### src/rtl/alu_scheduler.sv
// alu_scheduler: round-robin arbiter sharing one combinational ALU between two valid/ready requesters
module alu_scheduler #(
  parameter int WIDTH = 32,
  parameter int OP_W  = 4
) (
  input  logic             clk,
  input  logic             rst_n,
  input  logic [1:0]       req_valid,
  output logic [1:0]       req_ready,
  input  logic [WIDTH-1:0] req_a0,
  input  logic [WIDTH-1:0] req_a1,
  input  logic [WIDTH-1:0] req_b0,
  input  logic [WIDTH-1:0] req_b1,
  input  logic [OP_W-1:0]  req_op0,
  input  logic [OP_W-1:0]  req_op1,
  output logic [1:0]       rsp_valid,
  input  logic [1:0]       rsp_ready,
  output logic [WIDTH-1:0] rsp_result,
  output logic             rsp_zero,
  output logic             rsp_err,
  output logic [WIDTH-1:0] alu_a,
  output logic [WIDTH-1:0] alu_b,
  output logic [OP_W-1:0]  alu_op,
  input  logic [WIDTH-1:0] alu_result,
  input  logic             alu_zero
);
  typedef enum logic [1:0] {IDLE, EXEC, RESP} state_t;
  state_t r_state;
  logic   r_ptr;
  logic   r_owner;
  logic   w_any;
  logic   w_grant;
  logic   w_illegal;
  assign w_any     = |req_valid;
  assign w_grant   = req_valid[r_ptr] ? r_ptr : ~r_ptr;
  // gated by rst_n so nothing is offered while reset is held
  assign req_ready = (rst_n && r_state == IDLE && w_any) ? (w_grant ? 2'b10 : 2'b01) : 2'b00;
  assign w_illegal = !(alu_op == OP_W'(0) || alu_op == OP_W'(1) || alu_op == OP_W'(2) || alu_op == OP_W'(6));
  always_ff @(posedge clk or negedge rst_n) begin
    if (!rst_n) begin
      r_state    <= IDLE;
      r_ptr      <= 1'b0;
      r_owner    <= 1'b0;
      rsp_valid  <= 2'b00;
      rsp_result <= '0;
      rsp_zero   <= 1'b0;
      rsp_err    <= 1'b0;
      alu_a      <= '0;
      alu_b      <= '0;
      alu_op     <= '0;
    end else begin
      case (r_state)
        IDLE: if (w_any) begin
          alu_a   <= w_grant ? req_a1 : req_a0;
          alu_b   <= w_grant ? req_b1 : req_b0;
          alu_op  <= w_grant ? req_op1 : req_op0;
          r_owner <= w_grant;
          r_ptr   <= ~w_grant;
          r_state <= EXEC;
        end
        EXEC: begin
          rsp_result <= w_illegal ? '0 : alu_result;
          rsp_zero   <= !w_illegal && alu_zero;
          rsp_err    <= w_illegal;
          rsp_valid  <= r_owner ? 2'b10 : 2'b01;
          r_state    <= RESP;
        end
        RESP: if (rsp_ready[r_owner]) begin
          rsp_valid <= 2'b00;
          r_state   <= IDLE;
        end
        default: r_state <= IDLE;
      endcase
    end
  end
endmodule

### config.mk
export PLATFORM = ihp-sg13g2
export DESIGN_NAME = alu_scheduler
export DESIGN_NICKNAME = d
export VERILOG_FILES = /design/src/rtl/alu_scheduler.sv
export SDC_FILE = /design/constraint.sdc
export NUM_CORES = 1
export LEC_CHECK = 0
export ABC_CLOCK_PERIOD_IN_PS = 1600
export BUFFER_PORTS_ARGS = -buffer_cell sg13g2_buf_2
export CAP_MARGIN = 10
export CORE_ASPECT_RATIO = 0.9
export CORE_MARGIN = 20
export CORE_UTILIZATION = 29
export DETAILED_ROUTE_END_ITERATION = 10
export PLACE_DENSITY = 0.55
export SYNTH_ARGS = -nofsm -noshare
export SYNTH_HDL_FRONTEND = slang
export SYNTH_SLANG_ARGS = --single-unit
export TNS_END_PERCENT = 50
### constraint.sdc
create_clock -name clk -period 1.6 [get_ports clk]
set_clock_uncertainty 0.15 [all_clocks]
set_input_delay 0.24 -clock clk [delete_from_list [all_inputs] [get_ports clk]]
set_output_delay 0.24 -clock clk [all_outputs]
set_load 0.05 [all_outputs]
==> results of run 1 <==
==> layout make-up <==
type / instances / area [um^2] / area share, %
Inverter: 36 / 196 / 1.22
Timing Repair Buffer: 568 / 6250 / 38.9
Multi-Input combinational cell: 369 / 3570 / 22.2
Clock inverter: 4 / 21.8 / 0.135
Sequential cell: 108 / 5290 / 32.9
Clock buffer: 17 / 749 / 4.66
==> where the power goes <==
part	switching [mW]	internal [mW]
sequential	0.465	5.47
combinational	4.14	2.10
clock	0.792	1.50
total	5.39	9.07
==> layout by cell type (no fill, tap or decap), drive strengths merged <==
| cell type | count |
|---|---|
| a21o | 2 |
| a21oi | 2 |
| a221oi | 2 |
| and2 | 3 |
| and3 | 2 |
| buf | 426 |
| dfrbpq | 108 |
| dlygate4sd3 | 159 |
| inv | 40 |
| mux2 | 1 |
| nand2 | 36 |
| nand2b | 5 |
| nand3 | 69 |
| nand4 | 136 |
| nor2 | 4 |
| nor2b | 2 |
| o21ai | 103 |
| or2 | 1 |
| or3 | 1 |
==> metal layers <==
layer	routed length, um	up-vias
Metal1	-	3268
Metal2	18600	3062
Metal3	14300	234
Metal4	1300	3
Metal5	20	-
==> worst max-delay path, cell delays in order (launching register included) <==
cell and delay [ns]:
dfrbpq_1 0.19, nand2_1 0.08, buf_4 0.14, buf_1 0.14, buf_1 0.17, nand4_1 0.14
nand3_1 0.07, dlygate4sd3_1 0.36
==> final timing paths <==
path	startpoint	cells past startpoint	to	slack (ns)
worst max-delay path	r_ptr$_DFFE_PN0P_	7	alu_b[7]$_DFFE_PN0P_	0.04
min in group asynchronous	rst_n	2	rsp_result[27]$_DFFE_PN0P_	0.16
worst min register to register	rsp_result[21]$_DFFE_PN0P_	2	rsp_result[21]$_DFFE_PN0P_	0.13
max in group asynchronous	rst_n	4	alu_b[27]$_DFFE_PN0P_	0.63
worst max register to register	r_ptr$_DFFE_PN0P_	7	alu_b[7]$_DFFE_PN0P_	0.04
worst min-delay path	req_b0[18]	3	alu_b[18]$_DFFE_PN0P_	0.02
==> flip-flops by register name, indices dropped and copies added (netlist names) <==
| register | count |
|---|---|
| alu_a | 32 |
| alu_b | 32 |
| alu_op | 4 |
| r_owner | 1 |
| r_ptr | 1 |
| r_state | 2 |
| rsp_err | 1 |
| rsp_result | 32 |
| rsp_valid | 2 |
| rsp_zero | 1 |
==> cells in the mapped netlist, types with 2 or more instances <==
library cell / number
a21o_1: 2
a21oi_1: 2
a221oi_1: 2
and2_1: 3
and3_1: 2
buf_1: 28
buf_16: 3
buf_2: 25
buf_4: 10
buf_8: 8
dfrbpq_1: 108
inv_1: 36
nand2_1: 36
nand2b_1: 4
nand3_1: 69
nand4_1: 136
nor2_1: 3
nor2b_1: 2
o21ai_1: 103
==> kinds of logic (layout without fill, tap and decap cells) <==
family | after synthesis | in the layout | share of synthesized area [%]
DFF | 108 | 108 | 53.1
and+or+nand+nor | 259 | 259 | 25.6
buffers and inverters | 110 | 625 | 11.0
AOI/OAI and AO/OA | 109 | 109 | 10.1
muxes | 1 | 1 | 0.182
==> per-stage QoR <==
step | power [mW] | util (%) | setup slack, ns | hold WS, ns | std cells
3_5_place_dp | 11.7 | 38.3 | 0.218 | 0.125 | 922
3_3_place_gp | 11.7 | 38.3 | 0.233 | 0.122 | 922
6_report | 14.5 | 48.5 | 0.0424 | 0.0186 | 1102
2_1_floorplan | 10.0 | - | 0.324 | 0.124 | 587
4_1_cts | 14.5 | 48.4 | 0.0320 | 0.000927 | 1101
5_1_grt | 15.1 | 48.5 | -0.00314 | 0.0136 | 1102
==> what timing repair did <==
item / CTS / global route
resized for setup: 0 / 7
setup endpoints to repair: 0 / 10
setup buffers: 0 / 0
hold buffers: 158 / 1
endpoints found under the hold margin: 100 / 1
==> flow_metrics.tcl, run 1 <==
set metrics [dict create \
    grt_pass1_vias 6744 \
    final.setup.tns_ns 0 \
    period_share_pct 97.4 \
    start_util_pct 30.0 \
    synthCells 587 \
    synth_seq_cells 108 \
    fillers 1889 \
    die_area_um2 50800 \
    worst_ir_drop_vdd_v 0.0144 \
    synthFlopType "dfrbpq_1" \
    synth_top_area_share_pct 53.1 \
    final-setup-viol-count 0 \
    drive_above_1_share_pct 30.5 \
    finalWeightedCongestion 0.580 \
    yosysWarningCount 1 \
    synth_area_leaders "dfrbpq_1 (53%), nand4_1 (15%), o21ai_1 (9.4%)" \
    grtUsagemetal2_pct 23.0 \
    ant_nets 0 \
    violations "max-fanout violations" \
    top_usage_layer "Metal2" \
    start_kind "register" \
    fin_nets 1275 \
    stdcell_area_um2 16100 \
    dpl_cell_area_um2 12700 \
    ys_seq_area_share_pct 53.1 \
    routed-via-count 6567 \
    viasPerCell 5.96 \
    clockBufferDepth 2 \
    cts_tree "done" \
    hold_viol_final 0 \
    grt_use_metal3_pct 12.9 \
    place_hpwl_um 25800 \
    crit_type "reg2reg" \
    syn_to_final_growth_pct 61.5 \
    grt_max_degree 17 \
    status "complete, but fails checks" \
    n_tap_cell 0 \
    coreArea_um2 33100 \
    dr.pass1.iters 5 \
    io_buffers 280 \
    synth_area_um2 9960 \
    ios 281 \
    routed_wl_um 34200 \
    finalCriticalPeriod_ns 1.56 \
    crit_fanout 8 \
    cts_made_buffers 17 \
    synth_nets 762 \
    synth_area_per_cell_um2 17.0 \
    grt_first_pass_wirelength_um 49900 \
    hold_path.class "in2reg" \
    power.density_nw_per_um2 900 \
    worstPathRequired_ns 1.64 \
    synth.distinct_cells 24 \
    track_usage_pct 8.74 \
    wl_per_cell_um 31.1 \
    drt_iter0_drc 462 \
    worst_slew_pin_slew_ns 0.237 \
    drc 0 \
    antennaDiodeCount 0 \
    drv_fanout 1 \
    p_leak_nw 1210 \
    rows 45 \
    maxSlewHeadroom_pct 90.6 \
    die_w_um 235 \
    clkSinkCount 108 \
    rsz0062_at_grt "yes" \
    root_buffer "buf_8" \
    chipHeight_um 216 \
    end_kind "register" \
    grt_antenna_before_repair 0 \
    synth_largest_area_cell "dfrbpq_1" \
    cap_violations 0 \
    clock_latency_ns 0.30 \
    grt_overflow 0 \
    arrival_ns 1.60 \
    fmax_mhz 642 \
    drv_slew 0 \
    clkTransAtPathRegs_ns 0.03 \
    metal4_usage_pct 0.245 \
    htree_levels 4 \
]
Power figures use the tool's default switching activity.
==> run 2, diff against run 1 <==
--- a/config.mk
+++ b/config.mk
@@ -5,6 +5,7 @@
 export SDC_FILE = /design/constraint.sdc
 export NUM_CORES = 1
 export LEC_CHECK = 0
+export ABC_AREA = 1
 export ABC_CLOCK_PERIOD_IN_PS = 1600
 export BUFFER_PORTS_ARGS = -buffer_cell sg13g2_buf_2
 export CAP_MARGIN = 10
@@ -12,7 +13,7 @@
 export CORE_MARGIN = 20
 export CORE_UTILIZATION = 29
 export DETAILED_ROUTE_END_ITERATION = 10
-export PLACE_DENSITY = 0.55
+export PLACE_DENSITY = 0.54
 export SYNTH_ARGS = -nofsm -noshare
 export SYNTH_HDL_FRONTEND = slang
 export SYNTH_SLANG_ARGS = --single-unit
==> run 2 against run 1 <==
The run still ends with max-fanout violations unresolved. Count of clock-buffer cells in the layout did not move. Core utilization shrank 8.2 points. Die area grew 4.7%. Synthesized cell count up 22%. Final cell count decreased by 0.18%. First-iteration DRC count is 67% lower. Register-to-register slack improved by 0.16 ns. Sequential power down 3.7%. Total power fell by 5.6%.
==> flow_metrics.tcl, run 2 <==
set metrics [dict create \
    grt_max_degree 17 \
    ys_seq_area_share_pct 50.3 \
    synth.most_common_cell "nand2_1" \
    synth_nets 891 \
    crit_type "reg2out" \
    synthCells 716 \
    drc 0 \
    synthFlopType "dfrbpq_1" \
    critPathBufInv 2 \
    final-setup-viol-count 0 \
    coreArea_um2 35600 \
    synth_largest_area_cell "dfrbpq_1" \
    layout_common_cells "buf_2 (293), nand2_1 (282), nand3_1 (173)" \
    final_common_cell "buf_2" \
    n_tap_cell 0 \
    r2r_cells 8 \
    slowest_delay_ns 0.19 \
    critPathSlowestCell "dfrbpq_1" \
    clockBufferDepth 2 \
    drive_above_1_share_pct 29.7 \
    io_buffers 280 \
    top_regs "alu_a x32, alu_b x32, rsp_result x32" \
    status "complete, but fails checks" \
    grt_pass1_vias 6563 \
    grt_first_pass_wirelength_um 46800 \
    critical_path_depth 6 \
    rsz0062_at_grt "no" \
    root_buffer "buf_8" \
    crit_chain "nor2_1 -> nor2b_2 -> inv_4 -> nor2_2 -> and2_1 -> buf_4" \
    die_area_um2 53200 \
    start_util_pct 29.5 \
    synth.distinct_cells 17 \
    htree_levels 4 \
    hold_slack_ns 0.0335 \
    dr.pass1.iters 4 \
    syn_to_final_growth_pct 36.4 \
    routed_wl_um 31700 \
    arrival_ns 1.11 \
    drv_fanout 1 \
    antennaDiodeCount 0 \
    cts_made_buffers 17 \
    grt_antenna_before_repair 0 \
    fillers 2279 \
    cp_top_family "simple AND/OR/NAND/NOR gates" \
    yosysWarningCount 1 \
    drt_iter0_drc 151 \
    drv_slew 0 \
    p_leak_nw 1420 \
    ios 281 \
    synth_area_um2 10500 \
    power.density_nw_per_um2 951 \
    clkSinkCount 108 \
    end_kind "output port" \
    track_usage_pct 7.85 \
    viasPerCell 5.29 \
    finalCriticalPeriod_ns 1.50 \
    synth_seq_cells 108 \
    violations "max-fanout violations" \
    start_kind "register" \
    synth_common_cells "nand2_1 (282), nand3_1 (173), dfrbpq_1 (108)" \
    holdPathStages 5 \
    synth_area_per_cell_um2 14.7 \
    synth_top_area_share_pct 50.3 \
    crit_fanout 7 \
    synth_area_leaders "dfrbpq_1 (50%), nand2_1 (19%), nand3_1 (15%)" \
    die_w_um 241 \
    hold_path.class "in2reg" \
    period_share_pct 93.7 \
    chipHeight_um 221 \
    cap_violations 0 \
    hold_viol_final 0 \
    worstPathRequired_ns 1.21 \
    clkTransAtPathRegs_ns 0.03 \
    finalWeightedCongestion 0.614 \
    fmax_mhz 667 \
    clock_latency_ns 0.30 \
    place_hpwl_um 25600 \
    rows 47 \
    maxSlewHeadroom_pct 90.6 \
    worst_ir_drop_vdd_v 0.0165 \
    ant_nets 0 \
    utilization_pct 40.3 \
    cts_tree "done" \
    wl_per_cell_um 28.8 \
    final.setup.tns_ns 0 \
    grt_overflow 0 \
    worst_slew_pin_slew_ns 0.236 \
    fin_nets 1273 \
    routed-via-count 5815 \
]
run 2: cell count changes after synthesis, sizes merged, moves of 3 or more:
cell / change
nand2b: -5
buf: -16
o21ai: -70
nor2: +3
nand3: +104
nand4: -136
nand2: +251
inv: +7
run 2: logic make-up (layout without fill, tap and decap cells):
| group | Yosys count | in the layout | share of synthesized area [%] |
|---|---|---|---|
| flops | 108 | 108 | 50.3 |
| simple gates | 471 | 471 | 35.8 |
| compound gates | 36 | 36 | 3.12 |
| buf+inv | 101 | 485 | 10.8 |
run 2: final cells by class:
type	instances	area, um^2	share of cell area [%]
Multi-Input combinational cell	507	4100	28.6
Inverter	43	252	1.76
Timing Repair Buffer	421	3940	27.5
Clock inverter	4	21.8	0.152
Sequential cell	108	5290	36.9
Clock buffer	17	749	5.22
run 2: power by group:
part           internal [mW]  switching (mW)
clock network           1.50           0.786
registers               5.30           0.405
logic                   1.70            3.96
total                   8.50            5.15
run 2: metrics by stage:
step	instances	area, um^2	power [mW]	worst slack (ns)
floorplan	716	10500	9.77	0.377
global placement	1040	13000	11.4	0.231
detailed placement	1040	13000	11.4	0.221
CTS	1095	14300	13.8	0.00115
global route	1100	14400	14.4	0.00574
finish	1100	14400	13.7	0.101
run 2: worst reg2reg max path, stage delays in order, from the launching register on:
cell	delay, ns
dfrbpq_1	0.22
nand2_2	0.06
buf_1	0.19
buf_1	0.19
buf_1	0.18
nand3_1	0.11
nand2_1	0.07
nand2_1	0.06
nand2_1	0.04
run 2: what timing repair did:
action / CTS / global route
gates resized for setup: 2 / 0
setup buffers: 1 / 4
endpoints found under the setup margin: 2 / 2
endpoints found under the hold margin: 33 / 1
pin swaps: 1 / 1
hold buffers: 33 / 1
run 2: per-layer routing:
| layer | wire (um) | global-route usage [%] |
|---|---|---|
| Metal2 | 14800 | 17.0 |
| Metal3 | 16600 | 14.6 |
| Metal4 | 278 | 0 |
| Metal5 | 0 | 0 |
run 2: final timing paths:
path / end / slack [ns] / from
min: alu_a[5]$_DFFE_PN0P_ / 0.03 / req_a0[5]
max reg2reg: alu_b[20]$_DFFE_PN0P_ / 0.20 / r_ptr$_DFFE_PN0P_
max in group asynchronous: rsp_result[6]$_DFFE_PN0P_ / 0.75 / rst_n
max: req_ready[0] / 0.10 / r_state[1]$_DFFE_PN0P_
min reg2reg: alu_a[11]$_DFFE_PN0P_ / 0.14 / alu_a[11]$_DFFE_PN0P_
min in group asynchronous: r_state[0]$_DFFE_PN0P_ / 0.09 / rst_n
==> run 3, diff against run 2 <==
--- a/config.mk
+++ b/config.mk
@@ -10,7 +10,6 @@
 export BUFFER_PORTS_ARGS = -buffer_cell sg13g2_buf_2
 export CAP_MARGIN = 10
 export CORE_ASPECT_RATIO = 0.9
-export CORE_MARGIN = 20
 export CORE_UTILIZATION = 29
 export DETAILED_ROUTE_END_ITERATION = 10
 export PLACE_DENSITY = 0.54
==> constraint.sdc (replaced) <==
create_clock -name clk -period 1.6 [get_ports clk]
set_clock_uncertainty 0.15 [all_clocks]
set_input_delay 0.4 -clock clk [delete_from_list [all_inputs] [get_ports clk]]
set_output_delay 0.4 -clock clk [all_outputs]
set_load 0.05 [all_outputs]
==> run 3 against run 2 <==
The run still ends with max-fanout violations unresolved. Clock power barely moved. Cell area fell by 2.9%. Sequential power about the same. Highest routed layer unchanged. Non-clock buffer count fell by 21. Largest power group unchanged. Largest cell class unchanged.
==> flow_metrics.tcl, run 3 (synthesis gave the netlist of run 2 again) <==
set metrics [dict create \
    violations "max-fanout violations" \
    clkTransAtPathRegs_ns 0.03 \
    rows 47 \
    stdcell_area_um2 13900 \
    fillers 2344 \
    final_cells 1079 \
    ios 281 \
    final-setup-viol-count 0 \
    rsz0062_at_grt "yes" \
    syn_to_final_growth_pct 32.4 \
    arrival_ns 1.01 \
    worstPathRequired_ns 1.05 \
    r2r-start "r_state[1]$_DFFE_PN0P_" \
    drive_above_1_share_pct 30.1 \
    antennaDiodeCount 0 \
    grt_max_degree 17 \
    root_buffer "buf_8" \
    cts_made_buffers 17 \
    worst_ir_drop_vdd_v 0.0216 \
    grt_use_metal3_pct 14.7 \
    place_hpwl_um 24800 \
    dpl_cell_area_um2 13100 \
    coreArea_um2 35600 \
    routed_wl_um 29800 \
    layout_common_cells "buf_2 (284), nand2_1 (282), nand3_1 (173)" \
    maxSlewHeadroom_pct 90.3 \
    power.density_nw_per_um2 980 \
    finalCriticalPeriod_ns 1.56 \
    grt_overflow 0 \
    worst_slew_pin_slew_ns 0.244 \
    grt_first_pass_wirelength_um 43500 \
    top_usage_layer "Metal2" \
    drv_slew 0 \
    die_area_um2 50900 \
    post-place-ws_ns -0.0773 \
    end_kind "output port" \
    cpMostUsedCell "nor2_2" \
    ant_nets 0 \
    finalWeightedCongestion 0.599 \
    viasPerCell 5.29 \
    utilization_pct 39.2 \
    clkSinkCount 108 \
    dr.pass1.iters 4 \
    htree_levels 4 \
    start_util_pct 29.6 \
    crit_chain "nor2_2 -> nor2b_2 -> inv_4 -> nor2_2 -> and2_2 -> buf_8" \
    track_usage_pct 7.62 \
    critPathSlowestCell "dfrbpq_2" \
    cap_violations 0 \
    top_regs "alu_a x32, alu_b x32, rsp_result x32" \
    drt_iter0_drc 171 \
    period_share_pct 97.6 \
    crit_fanout 5 \
    hold_path.class "in2reg" \
    clockBufferDepth 2 \
    drv_fanout 1 \
    final_common_cell "buf_2" \
    chipHeight_um 216 \
    start_kind "register" \
    fmax_mhz 640 \
    crit_type "reg2out" \
    n_tap_cell 0 \
    grt_antenna_before_repair 0 \
    drc 0 \
    grtUsagemetal2_pct 15.8 \
    hold_slack_ns 0.115 \
    routed-via-count 5712 \
    grt_pass1_vias 6244 \
    fin_nets 1252 \
    wl_per_cell_um 27.6 \
    die_w_um 236 \
    io_buffers 280 \
    clock_latency_ns 0.29 \
    dp_cells 1055 \
    hold_start "alu_result[0]" \
    fin_ws_ns 0.0377 \
    hold_viol_final 0 \
    slowest_delay_ns 0.20 \
    crit_start "r_state[1]$_DFFE_PN0P_" \
    status "complete, but fails checks" \
    cts_tree "done" \
    metal4_usage_pct 0 \
    p_leak_nw 1420 \
]
==> run 3: cell types whose count changed in the layout (fill, tap and decap cells not counted), sizes merged <==
cell	before	now
buf	404	417
dlygate4sd3	34	0
==> run 3: layout make-up <==
| type | instances | area, um^2 | area share, % |
|---|---|---|---|
| Timing Repair Buffer | 400 | 3510 | 25.2 |
| Inverter | 43 | 252 | 1.81 |
| Multi-Input combinational cell | 507 | 4110 | 29.5 |
| Clock buffer | 17 | 749 | 5.38 |
| Sequential cell | 108 | 5290 | 38.0 |
| Clock inverter | 4 | 21.8 | 0.156 |
==> run 3: power by group <==
part	internal [mW]	switching (mW)
logic	1.71	3.94
registers	5.31	0.397
clock network	1.51	0.795
==> run 3: path summary, 6_finish.rpt <==
| path | endpoint | slack (ns) | depth (start not counted) |
|---|---|---|---|
| worst max-delay path | req_ready[0] | 0.04 | 6 |
| worst min-delay path | rsp_result[0]$_DFFE_PN0P_ | 0.12 | 3 |
| worst max register to register | alu_b[29]$_DFFE_PN0P_ | 0.18 | 8 |
| worst min register to register | alu_b[4]$_DFFE_PN0P_ | 0.14 | 2 |
| max in group asynchronous | rsp_result[10]$_DFFE_PN0P_ | 0.53 | 4 |
| min in group asynchronous | alu_b[22]$_DFFE_PN0P_ | 0.35 | 2 |
==> run 3: metrics by stage <==
step | power (mW) | TNS [ns]
floorplan | 9.77 | 0
global placement | 11.4 | -0.114
detailed placement | 11.4 | -0.644
CTS | 13.8 | 0
global route | 14.5 | -0.0543
finish | 13.7 | 0
==> run 3: routing by layer <==
metal	wire [um]	up-vias
Metal5	0	-
Metal4	256	0
Metal3	15900	53
Metal2	13700	2556
Metal1	-	3103
==> run 3: worst max-delay path, delay by kind of cell, from the launching register on <==
family | cells | cell delay [ns]
and+or+nand+nor | 4 | 0.39
DFF | 1 | 0.20
buffers and inverters | 2 | 0.13
==> run 3: what timing repair did <==
action                                  4_1_cts  5_1_grt
setup buffers                                 1        2
hold buffers                                  0        0
endpoints found under the setup margin        2        8
gates resized for setup                       7        3
pin swaps                                     1        0
